`src/rtl/radix4_mul_pkg.sv`:
```
// Shared types and helpers for the radix-4 Booth sequential multiplier.
//   state_t      : control states of the multiplier
//   booth_t      : recoded radix-4 Booth digit
//   DEF_WIDTH    : default operand width
//   booth_recode : maps {b[2i+1], b[2i], b[2i-1]} to a Booth digit
package radix4_mul_pkg;

  localparam int unsigned DEF_WIDTH = 12;

  typedef enum logic [1:0] {
    ST_IDLE = 2'd0,
    ST_RUN  = 2'd1,
    ST_DONE = 2'd2
  } state_t;

  typedef enum logic [2:0] {
    ZERO = 3'd0,
    POS1 = 3'd1,
    POS2 = 3'd2,
    NEG1 = 3'd3,
    NEG2 = 3'd4
  } booth_t;

  // Standard radix-4 Booth table; 000 and 111 both select zero.
  function automatic booth_t booth_recode(input logic [2:0] bits);
    booth_t d;
    case (bits)
      3'b001, 3'b010: d = POS1;
      3'b011:         d = POS2;
      3'b100:         d = NEG2;
      3'b101, 3'b110: d = NEG1;
      default:        d = ZERO;
    endcase
    return d;
  endfunction

endpackage

```
`src/rtl/radix4_mul_seq_if.sv`:
```
// Request/result bus of the radix-4 sequential multiplier.
//   start   : request a multiply (master -> slave)
//   a, b    : signed operands, WIDTH bits (master -> slave)
//   ready   : slave can accept start (slave -> master)
//   busy    : multiply in progress (slave -> master)
//   done    : one-cycle completion pulse (slave -> master)
//   product : signed 2*WIDTH result (slave -> master)
interface radix4_mul_seq_if #(
  parameter int unsigned WIDTH = radix4_mul_pkg::DEF_WIDTH
);

  logic                 start;
  logic [WIDTH-1:0]     a;
  logic [WIDTH-1:0]     b;
  logic                 ready;
  logic                 busy;
  logic                 done;
  logic [2*WIDTH-1:0]   product;

  modport master (
    output start, a, b,
    input  ready, busy, done, product
  );

  modport slave (
    input  start, a, b,
    output ready, busy, done, product
  );

endinterface

```
`src/rtl/radix4_pp_sel.sv`:
```
// Combinational partial-product selector: returns the signed multiple of a
// (0, +a, +2a, -a, -2a) chosen by one Booth digit, WIDTH+2 bits wide.
//   a     : captured multiplicand, signed
//   digit : recoded Booth digit
//   pp_c  : selected multiple, signed WIDTH+2 bits
module radix4_pp_sel
  import radix4_mul_pkg::*;
#(
  parameter int unsigned WIDTH = DEF_WIDTH
) (
  input  logic [WIDTH-1:0] a,
  input  booth_t           digit,
  output logic [WIDTH+1:0] pp_c
);

  localparam int unsigned MW = WIDTH + 2;

  logic [MW-1:0] a_ext;
  logic [MW-1:0] a_dbl;

  // Two guard bits make +/-2a of the most negative operand representable.
  assign a_ext = {{2{a[WIDTH-1]}}, a};
  assign a_dbl = a_ext << 1;

  always_comb begin
    pp_c = '0;
    case (digit)
      POS1:    pp_c = a_ext;
      POS2:    pp_c = a_dbl;
      NEG1:    pp_c = MW'(-a_ext);
      NEG2:    pp_c = MW'(-a_dbl);
      default: pp_c = '0;
    endcase
  end

endmodule

```
`src/rtl/radix4_mul_seq.sv`:
```
// Sequential signed multiplier retiring one radix-4 Booth digit per cycle.
// Fixed latency: DIGITS RUN cycles after accept, then a one-cycle DONE.
//   clk   : clock, rising edge
//   rst_n : asynchronous active-low reset
//   bus   : slave side of radix4_mul_seq_if (start/a/b in,
//           ready/busy/done/product out)
module radix4_mul_seq
  import radix4_mul_pkg::*;
#(
  parameter int unsigned WIDTH  = DEF_WIDTH,
  parameter int unsigned DIGITS = WIDTH / 2
) (
  input  logic             clk,
  input  logic             rst_n,
  radix4_mul_seq_if.slave  bus
);

  localparam int unsigned PW    = 2 * WIDTH;
  localparam int unsigned MW    = WIDTH + 2;
  localparam int unsigned CNT_W = (DIGITS > 1) ? $clog2(DIGITS) : 1;
  localparam logic [CNT_W-1:0] LAST_CNT = CNT_W'(DIGITS - 1);

  state_t           state_q;
  state_t           state_d;
  logic             ready_q, busy_q, done_q;
  logic             ready_d, busy_d, done_d;

  logic [WIDTH-1:0] a_q;
  logic [WIDTH-1:0] b_q;
  logic [PW-1:0]    acc_q;
  logic [PW-1:0]    product_q;
  logic [CNT_W-1:0] cnt_q;

  logic             accept_c;
  logic             last_c;
  logic [WIDTH:0]   b_ext_c;
  logic [2:0]       bits_c;
  booth_t           digit_c;
  logic [MW-1:0]    pp_c;
  logic [PW-1:0]    pp_ext_c;
  logic [PW-1:0]    pp_sh_c;
  logic [PW-1:0]    acc_sum_c;

  assign accept_c = ready_q & bus.start;
  assign last_c   = (cnt_q == LAST_CNT);

  // Implicit b[-1] = 0 appended below the LSB; digit i reads bits 2i+1..2i-1.
  assign b_ext_c = {b_q, 1'b0};
  assign bits_c  = 3'(b_ext_c >> {cnt_q, 1'b0});
  assign digit_c = booth_recode(bits_c);

  radix4_pp_sel #(
    .WIDTH (WIDTH)
  ) u_pp_sel (
    .a     (a_q),
    .digit (digit_c),
    .pp_c  (pp_c)
  );

  // Sign-extend the multiple, weight it by 4^i, accumulate modulo 2^PW.
  assign pp_ext_c  = {{(PW - MW){pp_c[MW-1]}}, pp_c};
  assign pp_sh_c   = pp_ext_c << {cnt_q, 1'b0};
  assign acc_sum_c = acc_q + pp_sh_c;

  // State register.
  always_ff @(posedge clk or negedge rst_n) begin
    if (!rst_n) begin
      state_q <= ST_IDLE;
    end else begin
      state_q <= state_d;
    end
  end

  // Next-state logic.
  always_comb begin
    state_d = state_q;
    case (state_q)
      ST_IDLE: if (bus.start) state_d = ST_RUN;
      ST_RUN:  if (last_c)    state_d = ST_DONE;
      ST_DONE: state_d = bus.start ? ST_RUN : ST_IDLE;
      default: state_d = ST_IDLE;
    endcase
  end

  // Status outputs are decoded from the next state and then registered.
  always_comb begin
    ready_d = 1'b0;
    busy_d  = 1'b0;
    done_d  = 1'b0;
    case (state_d)
      ST_RUN:  busy_d = 1'b1;
      ST_DONE: begin
        ready_d = 1'b1;
        done_d  = 1'b1;
      end
      default: ready_d = 1'b1;
    endcase
  end

  always_ff @(posedge clk or negedge rst_n) begin
    if (!rst_n) begin
      ready_q <= 1'b1;
      busy_q  <= 1'b0;
      done_q  <= 1'b0;
    end else begin
      ready_q <= ready_d;
      busy_q  <= busy_d;
      done_q  <= done_d;
    end
  end

  // Datapath: capture on accept, one digit per RUN cycle, publish on last.
  always_ff @(posedge clk or negedge rst_n) begin
    if (!rst_n) begin
      a_q       <= '0;
      b_q       <= '0;
      acc_q     <= '0;
      cnt_q     <= '0;
      product_q <= '0;
    end else if (accept_c) begin
      a_q   <= bus.a;
      b_q   <= bus.b;
      acc_q <= '0;
      cnt_q <= '0;
    end else if (state_q == ST_RUN) begin
      acc_q <= acc_sum_c;
      cnt_q <= cnt_q + CNT_W'(1);
      if (last_c) begin
        product_q <= acc_sum_c;
      end
    end
  end

  assign bus.ready   = ready_q;
  assign bus.busy    = busy_q;
  assign bus.done    = done_q;
  assign bus.product = product_q;

endmodule
```
`src/flat_wrapper.sv`:
```
// flat-port wrapper written by rule: the top's interface ports become plain ports
module radix4_mul_seq_flat import radix4_mul_pkg::*;
#(
  parameter int unsigned WIDTH  = DEF_WIDTH,
  parameter int unsigned DIGITS = WIDTH / 2
)
  (clk, rst_n, bus_start, bus_a, bus_b, bus_ready, bus_busy, bus_done, bus_product);
  radix4_mul_seq_if #(.WIDTH(WIDTH)) bus_i ();
  input  logic clk;
  input  logic rst_n;
  input wire logic [$bits(bus_i.start)-1:0] bus_start;
  input wire logic [$bits(bus_i.a)-1:0] bus_a;
  input wire logic [$bits(bus_i.b)-1:0] bus_b;
  output wire logic [$bits(bus_i.ready)-1:0] bus_ready;
  output wire logic [$bits(bus_i.busy)-1:0] bus_busy;
  output wire logic [$bits(bus_i.done)-1:0] bus_done;
  output wire logic [$bits(bus_i.product)-1:0] bus_product;
  assign bus_i.start = bus_start;
  assign bus_i.a = bus_a;
  assign bus_i.b = bus_b;
  assign bus_ready = bus_i.ready;
  assign bus_busy = bus_i.busy;
  assign bus_done = bus_i.done;
  assign bus_product = bus_i.product;
  radix4_mul_seq #(.WIDTH(WIDTH), .DIGITS(DIGITS)) u_core (.clk(clk), .rst_n(rst_n), .bus(bus_i));
endmodule
```
`config.mk`:
```
export PLATFORM = asap7
export DESIGN_NAME = radix4_mul_seq_flat
export DESIGN_NICKNAME = d
export VERILOG_FILES = /design/src/rtl/radix4_mul_pkg.sv /design/src/rtl/radix4_mul_seq_if.sv /design/src/rtl/radix4_pp_sel.sv /design/src/rtl/radix4_mul_seq.sv /design/src/flat_wrapper.sv
export SDC_FILE = /design/constraint.sdc
export NUM_CORES = 1
export LEC_CHECK = 0
export ABC_AREA = 1
export BUFFER_PORTS_ARGS = -buffer_cell BUFx4_ASAP7_75t_R
export CORE_ASPECT_RATIO = 0.6
export CORE_UTILIZATION = 40
export CORNER = WC
export DETAILED_ROUTE_END_ITERATION = 16
export SYNTH_ARGS = -nofsm -noshare
export SYNTH_HDL_FRONTEND = slang
export SYNTH_SLANG_ARGS = --single-unit
```
`constraint.sdc`:
```
# times in ps, capacitances in fF
create_clock -name clk -period 921 [get_ports clk]
set_input_delay 92.1 -clock clk [delete_from_list [all_inputs] [get_ports clk]]
set_output_delay 92.1 -clock clk [all_outputs]
set_load 0.5 [all_outputs]
```
=== Word level (Yosys, flattened, before mapping) ===
Cells that the tools add are included.

* Register bits: 80
* Input bits: 27
* Output and inout port bits: 27
* Logic and storage cells: 50

* Add/sub/neg operators: 4
* Eq/ne operators: 15
* Shift operators: 2
* Muxes and demuxes: 13
* Bitwise gates (word level): 2
* Reduce and logical (&&, ||, !) cells: 5

{| class="wikitable"
|+ Operators with widths
! cell !! number
|-
| $pmux W14 S4 || 1
|-
| $mux W24 || 2
|-
| $neg A14 Y14 || 2
|-
| $add A24 B24 Y24 || 1
|-
| $shl A24 B4 Y24 || 1
|-
| $eq A3 B3 Y1 const B || 5
|-
| $shr A13 B4 Y3 || 1
|-
| $eq A3 B2 Y1 const B || 4
|-
| $pmux W3 S4 || 1
|-
| $eq A3 B1 Y1 const B || 2
|-
| $mux W3 || 2
|-
| $pmux W2 S3 || 1
|-
| $eq A2 B1 Y1 const B || 2
|-
| $eq A2 B2 Y1 const B || 2
|-
| $mux W1 || 4
|-
| $mux W2 || 2
|-
| $reduce_or A2 Y1 || 2
|-
| $add A3 B1 Y3 const B || 1
|-
| $reduce_and A3 Y1 || 1
|-
| $logic_not A2 Y1 || 1
|-
| $reduce_bool A2 Y1 || 1
|-
| $and A1 B1 Y1 || 1
|-
| $not A1 Y1 || 1
|}

=== Depth between registers and ports, before layout ===
Gate-level depths: netlist of run 1.

* Depth after elaboration: 10
* Gate-level depth with buffers: 26
* Depth with buffers taken out: 24

=== Modules after synthesis ===
A second synthesis of run 1 with hierarchy kept.

* Cell total of the unflattened synthesis: 956
* Area total of the unflattened synthesis: 112.762 um^2

{| class="wikitable"
|+ By module, submodules not included
! module !! instances !! cells each !! area each (um^2) !! sequential area each (um^2)
|-
| radix4_mul_seq || 1 || 858 || 102.906 || 29.568
|-
| radix4_pp_sel || 1 || 98 || 9.856 || 0.000
|}

=== Least setup slack after synthesis of run 1 ===
No wires, ideal clock.

* Path type: register to register
* From: reg u_core.cnt_q[1]
* To: reg u_core.acc_q[14]
* Library setup time: 42.2 ps
* Data arrival time: 805.9 ps
* Data required time: 878.8 ps
* Slack: 72.9 ps
* Cell stages (with the launch flop): 21
* Path buffers: 1
* Clock period less this slack: 848.1 ps
* Path through: DFFASRHQNx1 -> BUFx6f -> INVx2 -> NOR2x1 -> AND3x1 -> AOI21x1 -> NOR2x1 -> OAI21x1 -> OAI21x1 -> OAI21x1 -> AOI21x1 -> OAI21x1 -> NAND2x1 -> XOR2x2 -> NOR2x2 -> NAND2x2 -> NOR2x2 -> NAND2x1 -> NAND2x1 -> XOR2x2 -> OAI22x1

* Cells in the longest elaborated chain, start to end: 10

{| class="wikitable"
|+ RTL lines
! element !! line !! text
|-
| from (decl) || radix4_mul_seq.sv:32 || <nowiki>logic [CNT_W-1:0] cnt_q;</nowiki>
|-
| from (signal assigned) || radix4_mul_seq.sv:127 || <nowiki>cnt_q <= cnt_q + CNT_W'(1);</nowiki>
|-
| $shr A13 B4 Y3 || radix4_mul_seq.sv:49 || <nowiki>assign bits_c = 3'(b_ext_c >> {cnt_q, 1'b0});</nowiki>
|-
| $eq A3 B3 Y1, or another cell as far along || radix4_mul_pkg.sv:27 || <nowiki>case (bits)</nowiki>
|-
| $reduce_or A2 Y1 || radix4_mul_pkg.sv:27 ||
|-
| $pmux W3 S4 || radix4_mul_pkg.sv:27 ||
|-
| $eq A3 B3 Y1, or another cell as far along || radix4_pp_sel.sv:27 || <nowiki>case (digit)</nowiki>
|-
| $pmux W14 S4 || radix4_pp_sel.sv:27 ||
|-
| $shl A24 B4 Y24 (*) || radix4_mul_seq.sv:62 || <nowiki>assign pp_sh_c = pp_ext_c << {cnt_q, 1'b0};</nowiki>
|-
| $add A24 B24 Y24 (*) || radix4_mul_seq.sv:63 || <nowiki>assign acc_sum_c = acc_q + pp_sh_c;</nowiki>
|-
| $mux W24 (*) || radix4_mul_seq.sv:125 || <nowiki>end else if (state_q == ST_RUN) begin</nowiki>
|-
| $mux W24 (*) || radix4_mul_seq.sv:120 || <nowiki>end else if (accept_c) begin</nowiki>
|-
| to (signal assigned) || radix4_mul_seq.sv:126 || <nowiki>acc_q <= acc_sum_c;</nowiki>
|-
| to (decl) || radix4_mul_seq.sv:30 || <nowiki>logic [PW-1:0] acc_q;</nowiki>
|}

Mark *: on every way between the ends. The rest lies on a longest branch, timed or not. The select of a mux whose other input is x is not followed.
A chain may end at the register's enable or synchronous reset.

=== Worst setup path in the final report of run 1 ===
* From: reg u_core.cnt_q[0]
* To: reg u_core.acc_q[17]

Same word-level chain as after synthesis.

==> run summary, run 1 <==
Outcome = finished, final reports clean
Pre-CTS setup slack = -4.17 ps
Total grt overflow = 0
Least-Margin Pin Slew = 224 ps
Max Clock Freq = 1.09 GHz
Final Slew Violations = 0
Worst Hold Slack = 49.7 ps
Vias per inst = 6.97
Crit path DAT = 965 ps
Worst-skew pair later-pin latency = 82 ps
Final antenna-violating net count = 0
Critical Path Sink Type = flop
IO Port Bufs = 53
Max_cap viols = 0
H-tree Lvls = 3
Nets@finish = 1182
Overall Global Routing Usage = 8.77%
Vias in the first global route = 7486
CP Class = flop to flop
First-pass GRT wire length = 3.94 mm
CTS Sinks = 78
Average cell area after synthesis = 0.122 um2
CTS Buffer Depth = 2
Initial Util = 41.0%
Worst flop-to-flop path endpoint = u_core.acc_q[17]
Final setup fails = 0
HPWL Detailed = 2.10 mm
Tcrit/Tclk final = 99.9%
R2R Path Start = u_core.cnt_q[0]
RSZ-0062 raised after global routing = yes
Slew HR = 30.0%
Part of the Yosys area used for sequential elements = 26.3%
CTS tree = built
Die Y = 15.0 um
Routed length per instance = 2.07 um
Die X = 23.6 um
Worst-path clk slew = 27 ps
Routed Wire Length = 2.59 mm
Largest net degree at the start of global routing = 54
Inst Count DP = 1197
CTS Buf Count = 9
Core Area = 274 um2
HP Class = input port to async pin
Fin cells = 1253
Min Tclk post-route = 920 ps
Area delta synth->final = 21.8%
Post-route DRC violation count = 0
Row Count = 47
Hold_buf cts = 0
Crit path max fanout = 8
Die ar. = 354 um2
# IOs = 54
Final worst setup slack = 1.34 ps
Share of post-route cells with drive strength above 1 = 30.4%
Placer congestion estimate = 0.588
Initial DRT Pass Iterations = 4
YS warnings = 1
Mapped Area = 112 um2
Setup slack, reg-to-reg = 1 ps
Post-synthesis cell type count = 38
Mapped Cells = 918
# diodes = 0
Via Count = 8736
Clock Skews = 5.83 ps
Initial detailed-routing violation count = 176
Fin. Hold Viols = 0
Worst Reg-to-Reg Cells = 24
Root Driver = BUFx8
Register bit count reported by yosys = 78
Worst EP required = 966 ps
CP Launch Type = flop
-- cell usage after synthesis --
| cell | number | share of area [%] |
|---|---|---|
| INVx1 | 142 | 5.5 |
| OAI21x1 | 132 | 14 |
| NAND2x1 | 88 | 6.9 |
| AOI21x1 | 86 | 8.9 |
| NOR2x1 | 80 | 6.2 |
| DFFASRHQNx1 | 78 | 26 |
| AO21x1 | 49 | 3.8 |
| NAND3x1 | 41 | 5.9 |
| XOR2x2 | 41 | 5.9 |
| BUFx2 | 32 | 2.1 |
| AND3x1 | 28 | 2.2 |
| AND2x2 | 27 | 2.1 |
| BUFx3 | 9 | 0.70 |
| NAND2x2 | 9 | 1.2 |
| NOR2x2 | 9 | 1.2 |
| OAI22x1 | 9 | 1.2 |
| INVx2 | 8 | 0.42 |
| OA21x2 | 7 | 0.64 |
| AO22x1 | 6 | 0.70 |
| NOR3x1 | 4 | 0.57 |
| AO32x1 | 3 | 0.31 |
| OR3x1 | 3 | 0.23 |
| XNOR2x2 | 3 | 0.43 |
| AO21x2 | 2 | 0.18 |
| AOI211x1 | 2 | 0.31 |
| AOI22x1 | 2 | 0.26 |
| BUFx6f | 2 | 0.26 |
| INVx3 | 2 | 0.13 |
| OR2x2 | 2 | 0.16 |
| OR4x1 | 2 | 0.18 |
| XNOR2x1 | 2 | 0.31 |
| XOR2x1 | 2 | 0.31 |
| AO22x2 | 1 | 0.13 |
| BUFx12f | 1 | 0.23 |
| FAx1 | 1 | 0.18 |
| MAJx2 | 1 | 0.12 |
| NAND3x2 | 1 | 0.26 |
| TIEHIx1 | 1 | 0.039 |
-- cell type report --
type	instances	area [um2]
timing repair buffer	192	17.2
clock inverter	5	0.685
inverter	152	6.88
fill	1516	137
multi-input combinational	643	74.5
sequential	78	29.6
tie	78	3.41
clock buffer	11	1.95
tap	94	2.74
-- layer usage --
layer	vias to the layer above	routed length, um	share of wire, %	track usage [%]
M4	47	214	8.3	2.57
M5	0	42	1.6	1.49
M6	0	0	0	0
M2	4941	1270	49	25.2
M7	-	0	0	0
M3	403	1070	41	14.0
M1	3345	-	-	-
-- worst max-delay path by stage --
stage                          startpoint  slack [ps]                endpoint  cells past startpoint
after floorplan           u_core.cnt_q[1]          73        u_core.acc_q[14]                     20
after global placement    u_core.cnt_q[0]         0.1        u_core.acc_q[23]                     23
after detailed placement  u_core.cnt_q[0]          -4  u_core.bus.product[19]                     23
after CTS                 u_core.cnt_q[0]         0.1  u_core.bus.product[20]                     21
after global routing      u_core.cnt_q[0]         -27        u_core.acc_q[21]                     23
final                     u_core.cnt_q[0]           1        u_core.acc_q[17]                     24
-- registers in the layout (all words and copies together), names as in the netlist --
| register | flops |
|---|---|
| u_core.bus.product | 24 |
| u_core.bus.ready | 1 |
| u_core.cnt_q | 3 |
| u_core.b_q | 12 |
| u_core.bus.done | 1 |
| u_core.a_q | 12 |
| u_core.acc_q | 24 |
| u_core.bus.busy | 1 |
-- cell families after synthesis --
group / synth area share, %
compound gates: 30.1
xor+xnor: 6.90
fa+ha+maj: 0.298
buf+inv: 9.34
flops: 26.3
other cells: 0.0389
simple gates: 27.0
-- through the flow --
step	utilization (%)	area (um2)	setup TNS, ps
floorplan	-	116	0
global placement	46.7	128	0
detailed placement	46.7	128	-16.3
CTS	47.9	131	0
global route	49.9	137	-431
finish	49.9	137	0
-- critical path, stage by stage, from the launching register on --
cell         delay, ps
DFFASRHQNx1        121
BUFx3               57
BUFx6f              30
OAI21x1             18
NOR2x1              22
NOR2x1              20
OAI21x1             22
NOR2x1              30
OAI21x1             25
BUFx6f              40
BUFx6f              29
OAI21x1             28
OAI21x1             27
AOI21x1             40
OAI21x1             32
NAND2x1             47
XOR2x2              59
NOR2x2              32
NAND2x2             26
BUFx3               32
OAI21x1             37
OAI21x1             26
NAND3x1             24
NAND2x1             30
OAI21x1             22
-- cells in the final DEF, fill, tap and decap left out, types with 3 or more instances in the layout --
cell and n:
OR3x1 3, OAI22x1 9, AO21x1 49, NOR2x1 70, NAND3x1 33, BUFx2 96
AOI21x1 86, INVx2 12, NAND2x2 16, AO32x1 3, BUFx6f 10, XOR2x2 41
TIEHIx1 78, NAND2x1 81, AO22x1 6, BUFx4 53, OA21x2 7, AND2x2 26
DFFASRHQNx1 78, INVx1 138, BUFx3 29, OAI21x1 132, NOR3x1 3, INVx3 3
BUFx8 10, AND3x1 27, XNOR2x2 3, NAND3x2 9, NOR2x2 19
-- what timing repair did --
action	4_1_cts	5_1_grt
setup buffers	4	34
pin swaps	6	97
gates resized for setup	2	52
cloned	1	1
setup endpoints to repair	10	33
Power of run 1 is left out: the tool's default activity adds up to more than one toggle a clock period on the data nets, which glitch-free logic cannot reach.
==> inputs of run 2 (changes only) <==
--- a/config.mk
+++ b/config.mk
@@ -8,9 +8,10 @@
 export ABC_AREA = 1
 export BUFFER_PORTS_ARGS = -buffer_cell BUFx4_ASAP7_75t_R
 export CORE_ASPECT_RATIO = 0.6
-export CORE_UTILIZATION = 40
+export CORE_UTILIZATION = 62
 export CORNER = WC
 export DETAILED_ROUTE_END_ITERATION = 16
+export PLACE_DENSITY = 0.83
 export SYNTH_ARGS = -nofsm -noshare
 export SYNTH_HDL_FRONTEND = slang
 export SYNTH_SLANG_ARGS = --single-unit
==> run 2 against run 1 <==
First-iteration DRC count fell by 5.1%. Flip-flop and latch count did not move. Clock skew rose by 1.7 ps. Register-to-register slack improved by 5 ps. Critical path depth did not move. Largest cell class unchanged. Core utilization rose by 25 points. Clock-buffer cell count rose by 1. Fmax rose by 0.53%.
==> run summary, run 2 (same netlist as run 1, synthesis figures left out) <==
Initial detailed-routing violation count = 167 (-5.1%)
Vias in the first global route = 7783 (+4.0%)
Row Count = 38 (-19%)
Placer congestion estimate = 0.607 (+3.3%)
Most frequent cells in the layout = 138 x INVx1, 132 x OAI21x1, 117 x BUFx2, 86 x AOI21x1, 83 x NAND2x1
Die Y = 12.4 um (-17%)
Crit path max fanout = 13 (+5)
CTS Sinks = 78 (unchanged)
Vias per inst = 7.07 (+1.5%)
IO Port Bufs = 53 (unchanged)
# IOs = 54 (unchanged)
Worst EP required = 984 ps (+18 ps)
First-pass GRT wire length = 3.82 mm (-2.9%)
Crit path cell chain = BUFx6f > BUFx2 > NOR2x1 > OAI21x1 > NAND2x1 > NAND2x2 > NOR2x1 > OAI21x1 > BUFx3 > OAI21x1 > BUFx3 > OAI21x1 > NAND2x1 > AOI21x1 > AOI21x1 > XOR2x2 > NOR2x1 > AND2x2 > NAND2x1 > INVx1 > OAI21x1 > NAND3x1 > NAND2x1 > AOI21x1
Least-Margin Pin Slew = 220 ps (-4.31 ps)
TNS Setup = 0 ps (unchanged)
HP Class = input port to async pin
Clock Skews = 7.48 ps (+1.65 ps)
Initial Util = 63.2% (+22 points)
Worst-skew pair later-pin latency = 99 ps (+17 ps)
Final worst setup slack = 6.20 ps (+4.86 ps)
H-tree Lvls = 3 (unchanged)
Commonest non-fill, non-tap cell in the layout = INVx1
CTS tree = built
Final setup fails = 0 (unchanged)
Slew HR = 31.4% (+1.3 points)
Share of post-route cells with drive strength above 1 = 29.6% (-0.75 points)
Routed length per instance = 1.96 um (-5.5%)
Worst Hold Slack = 21.3 ps (-28.4 ps)
Critical Path Sink Type = flop
Die X = 19.4 um (-18%)
CP Launch Type = flop
CTS Buffer Depth = 2 (unchanged)
CP Class = flop to flop
Fill count = 923 (-39%)
Routed Wire Length = 2.43 mm (-6.1%)
Tcrit/Tclk final = 99.3% (-0.53 points)
# diodes = 0 (unchanged)
Overall Global Routing Usage = 12.6% (+3.9 points)
Area of the multi-input gates = 72.9 um2 (-2.1%)
Final Slew Violations = 0 (unchanged)
RSZ-0062 raised after global routing = yes
Crit path DAT = 978 ps (+13 ps)
Max stage delay on crit path = 106 ps (-16 ps)
Outcome = finished, final reports clean
Core Area = 178 um2 (-35%)
Max Clock Freq = 1.09 GHz (+0.53%)
Die ar. = 241 um2 (-32%)
Fin area = 134 um2 (-2.3%)
Post-route DRC violation count = 0 (unchanged)
Hold_buf cts = 0 (unchanged)
Nets@finish = 1191 (+0.76%)
Largest net degree at the start of global routing = 53 (-1.9%)
GR Layer Usage M2 = 34.0% (+8.8 points)
Global-route M4 utilization = 3.87% (+1.3 points)
Worst-path clk slew = 38 ps (+11 ps)
Pre-CTS setup slack = 11.8 ps (+16.0 ps)
Slowest CP cell = DFFASRHQNx1
Max_cap viols = 0 (unchanged)
Fin. Hold Viols = 0 (unchanged)
Min Tclk post-route = 915 ps (-4.86 ps)
Root Driver = BUFx4
Sequential Area = 29.6 um2 (unchanged)
CP dominant cell by count = OAI21x1
GRT Max-Usage Layer = M2
Dpl cell area = 130 um2 (+1.3%)
Via Count = 8801 (+0.74%)
Final antenna-violating net count = 0 (unchanged)
Initial DRT Pass Iterations = 4 (unchanged)
HPWL Detailed = 2.00 mm (-4.8%)
Area delta synth->final = 19.1%
Total grt overflow = 0 (unchanged)
CTS Buf Count = 9 (unchanged)
M3 Use GR = 22.4% (+8.4 points)
-- run 2: what timing repair did --
item                       CTS  global route
setup buffers                0            18
setup endpoints to repair    0            33
resized for setup            0            25
-- run 2: area by class of cell --
| cell class | instances | area share [%] |
|---|---|---|
| Timing Repair inverter | 1 | 0.0545 |
| Sequential cell | 78 | 22.1 |
| Timing Repair Buffer | 200 | 12.8 |
| Clock inverter | 4 | 0.272 |
| Inverter | 152 | 5.17 |
| Clock buffer | 12 | 0.948 |
| Tie cell | 78 | 2.55 |
| Multi-Input combinational cell | 643 | 54.5 |
| Tap cell | 76 | 1.66 |
-- run 2: final timing paths --
kind / to / depth (start not counted) / slack, ps / start
setup / recovery: u_core.bus.product[21] / 24 / 6 / u_core.cnt_q[0]
hold / removal: u_core.acc_q[6] / 1 / 21 / rst_n
setup reg to reg: u_core.bus.product[21] / 24 / 6 / u_core.cnt_q[0]
hold reg to reg: u_core.bus.product[7] / 1 / 84 / u_core.bus.product[7]
max in group asynchronous: u_core.acc_q[19] / 2 / 713 / rst_n
min in group clk: u_core.b_q[10] / 2 / 32 / bus_b[10]
-- run 2: critical path: cells and delay by family, from the launching register on --
family | cells | cell delay, ps
buffers and inverters | 5 | 181
DFF | 1 | 106
AOI/OAI and AO/OA | 8 | 243
and+or+nand+nor | 10 | 284
xor gates and xnor gates | 1 | 60
-- run 2: stage by stage --
stage	util [%]	std cells
finish	75.2	1244
global route	75.2	1244
CTS	73.9	1225
detailed placement	72.9	1209
global placement	72.9	1209
floorplan	-	995
-- run 2: routing by layer --
metal / part of all wire, % / vias to the layer above / wire [um]
M7: 0 / - / 0
M2: 40 / 4798 / 984
M3: 44 / 596 / 1070
M1: - / 3370 / -
M6: 0 / 0 / 0
M5: 1.3 / 0 / 31
M4: 14 / 37 / 348
Power of run 2 is left out for the same reason.
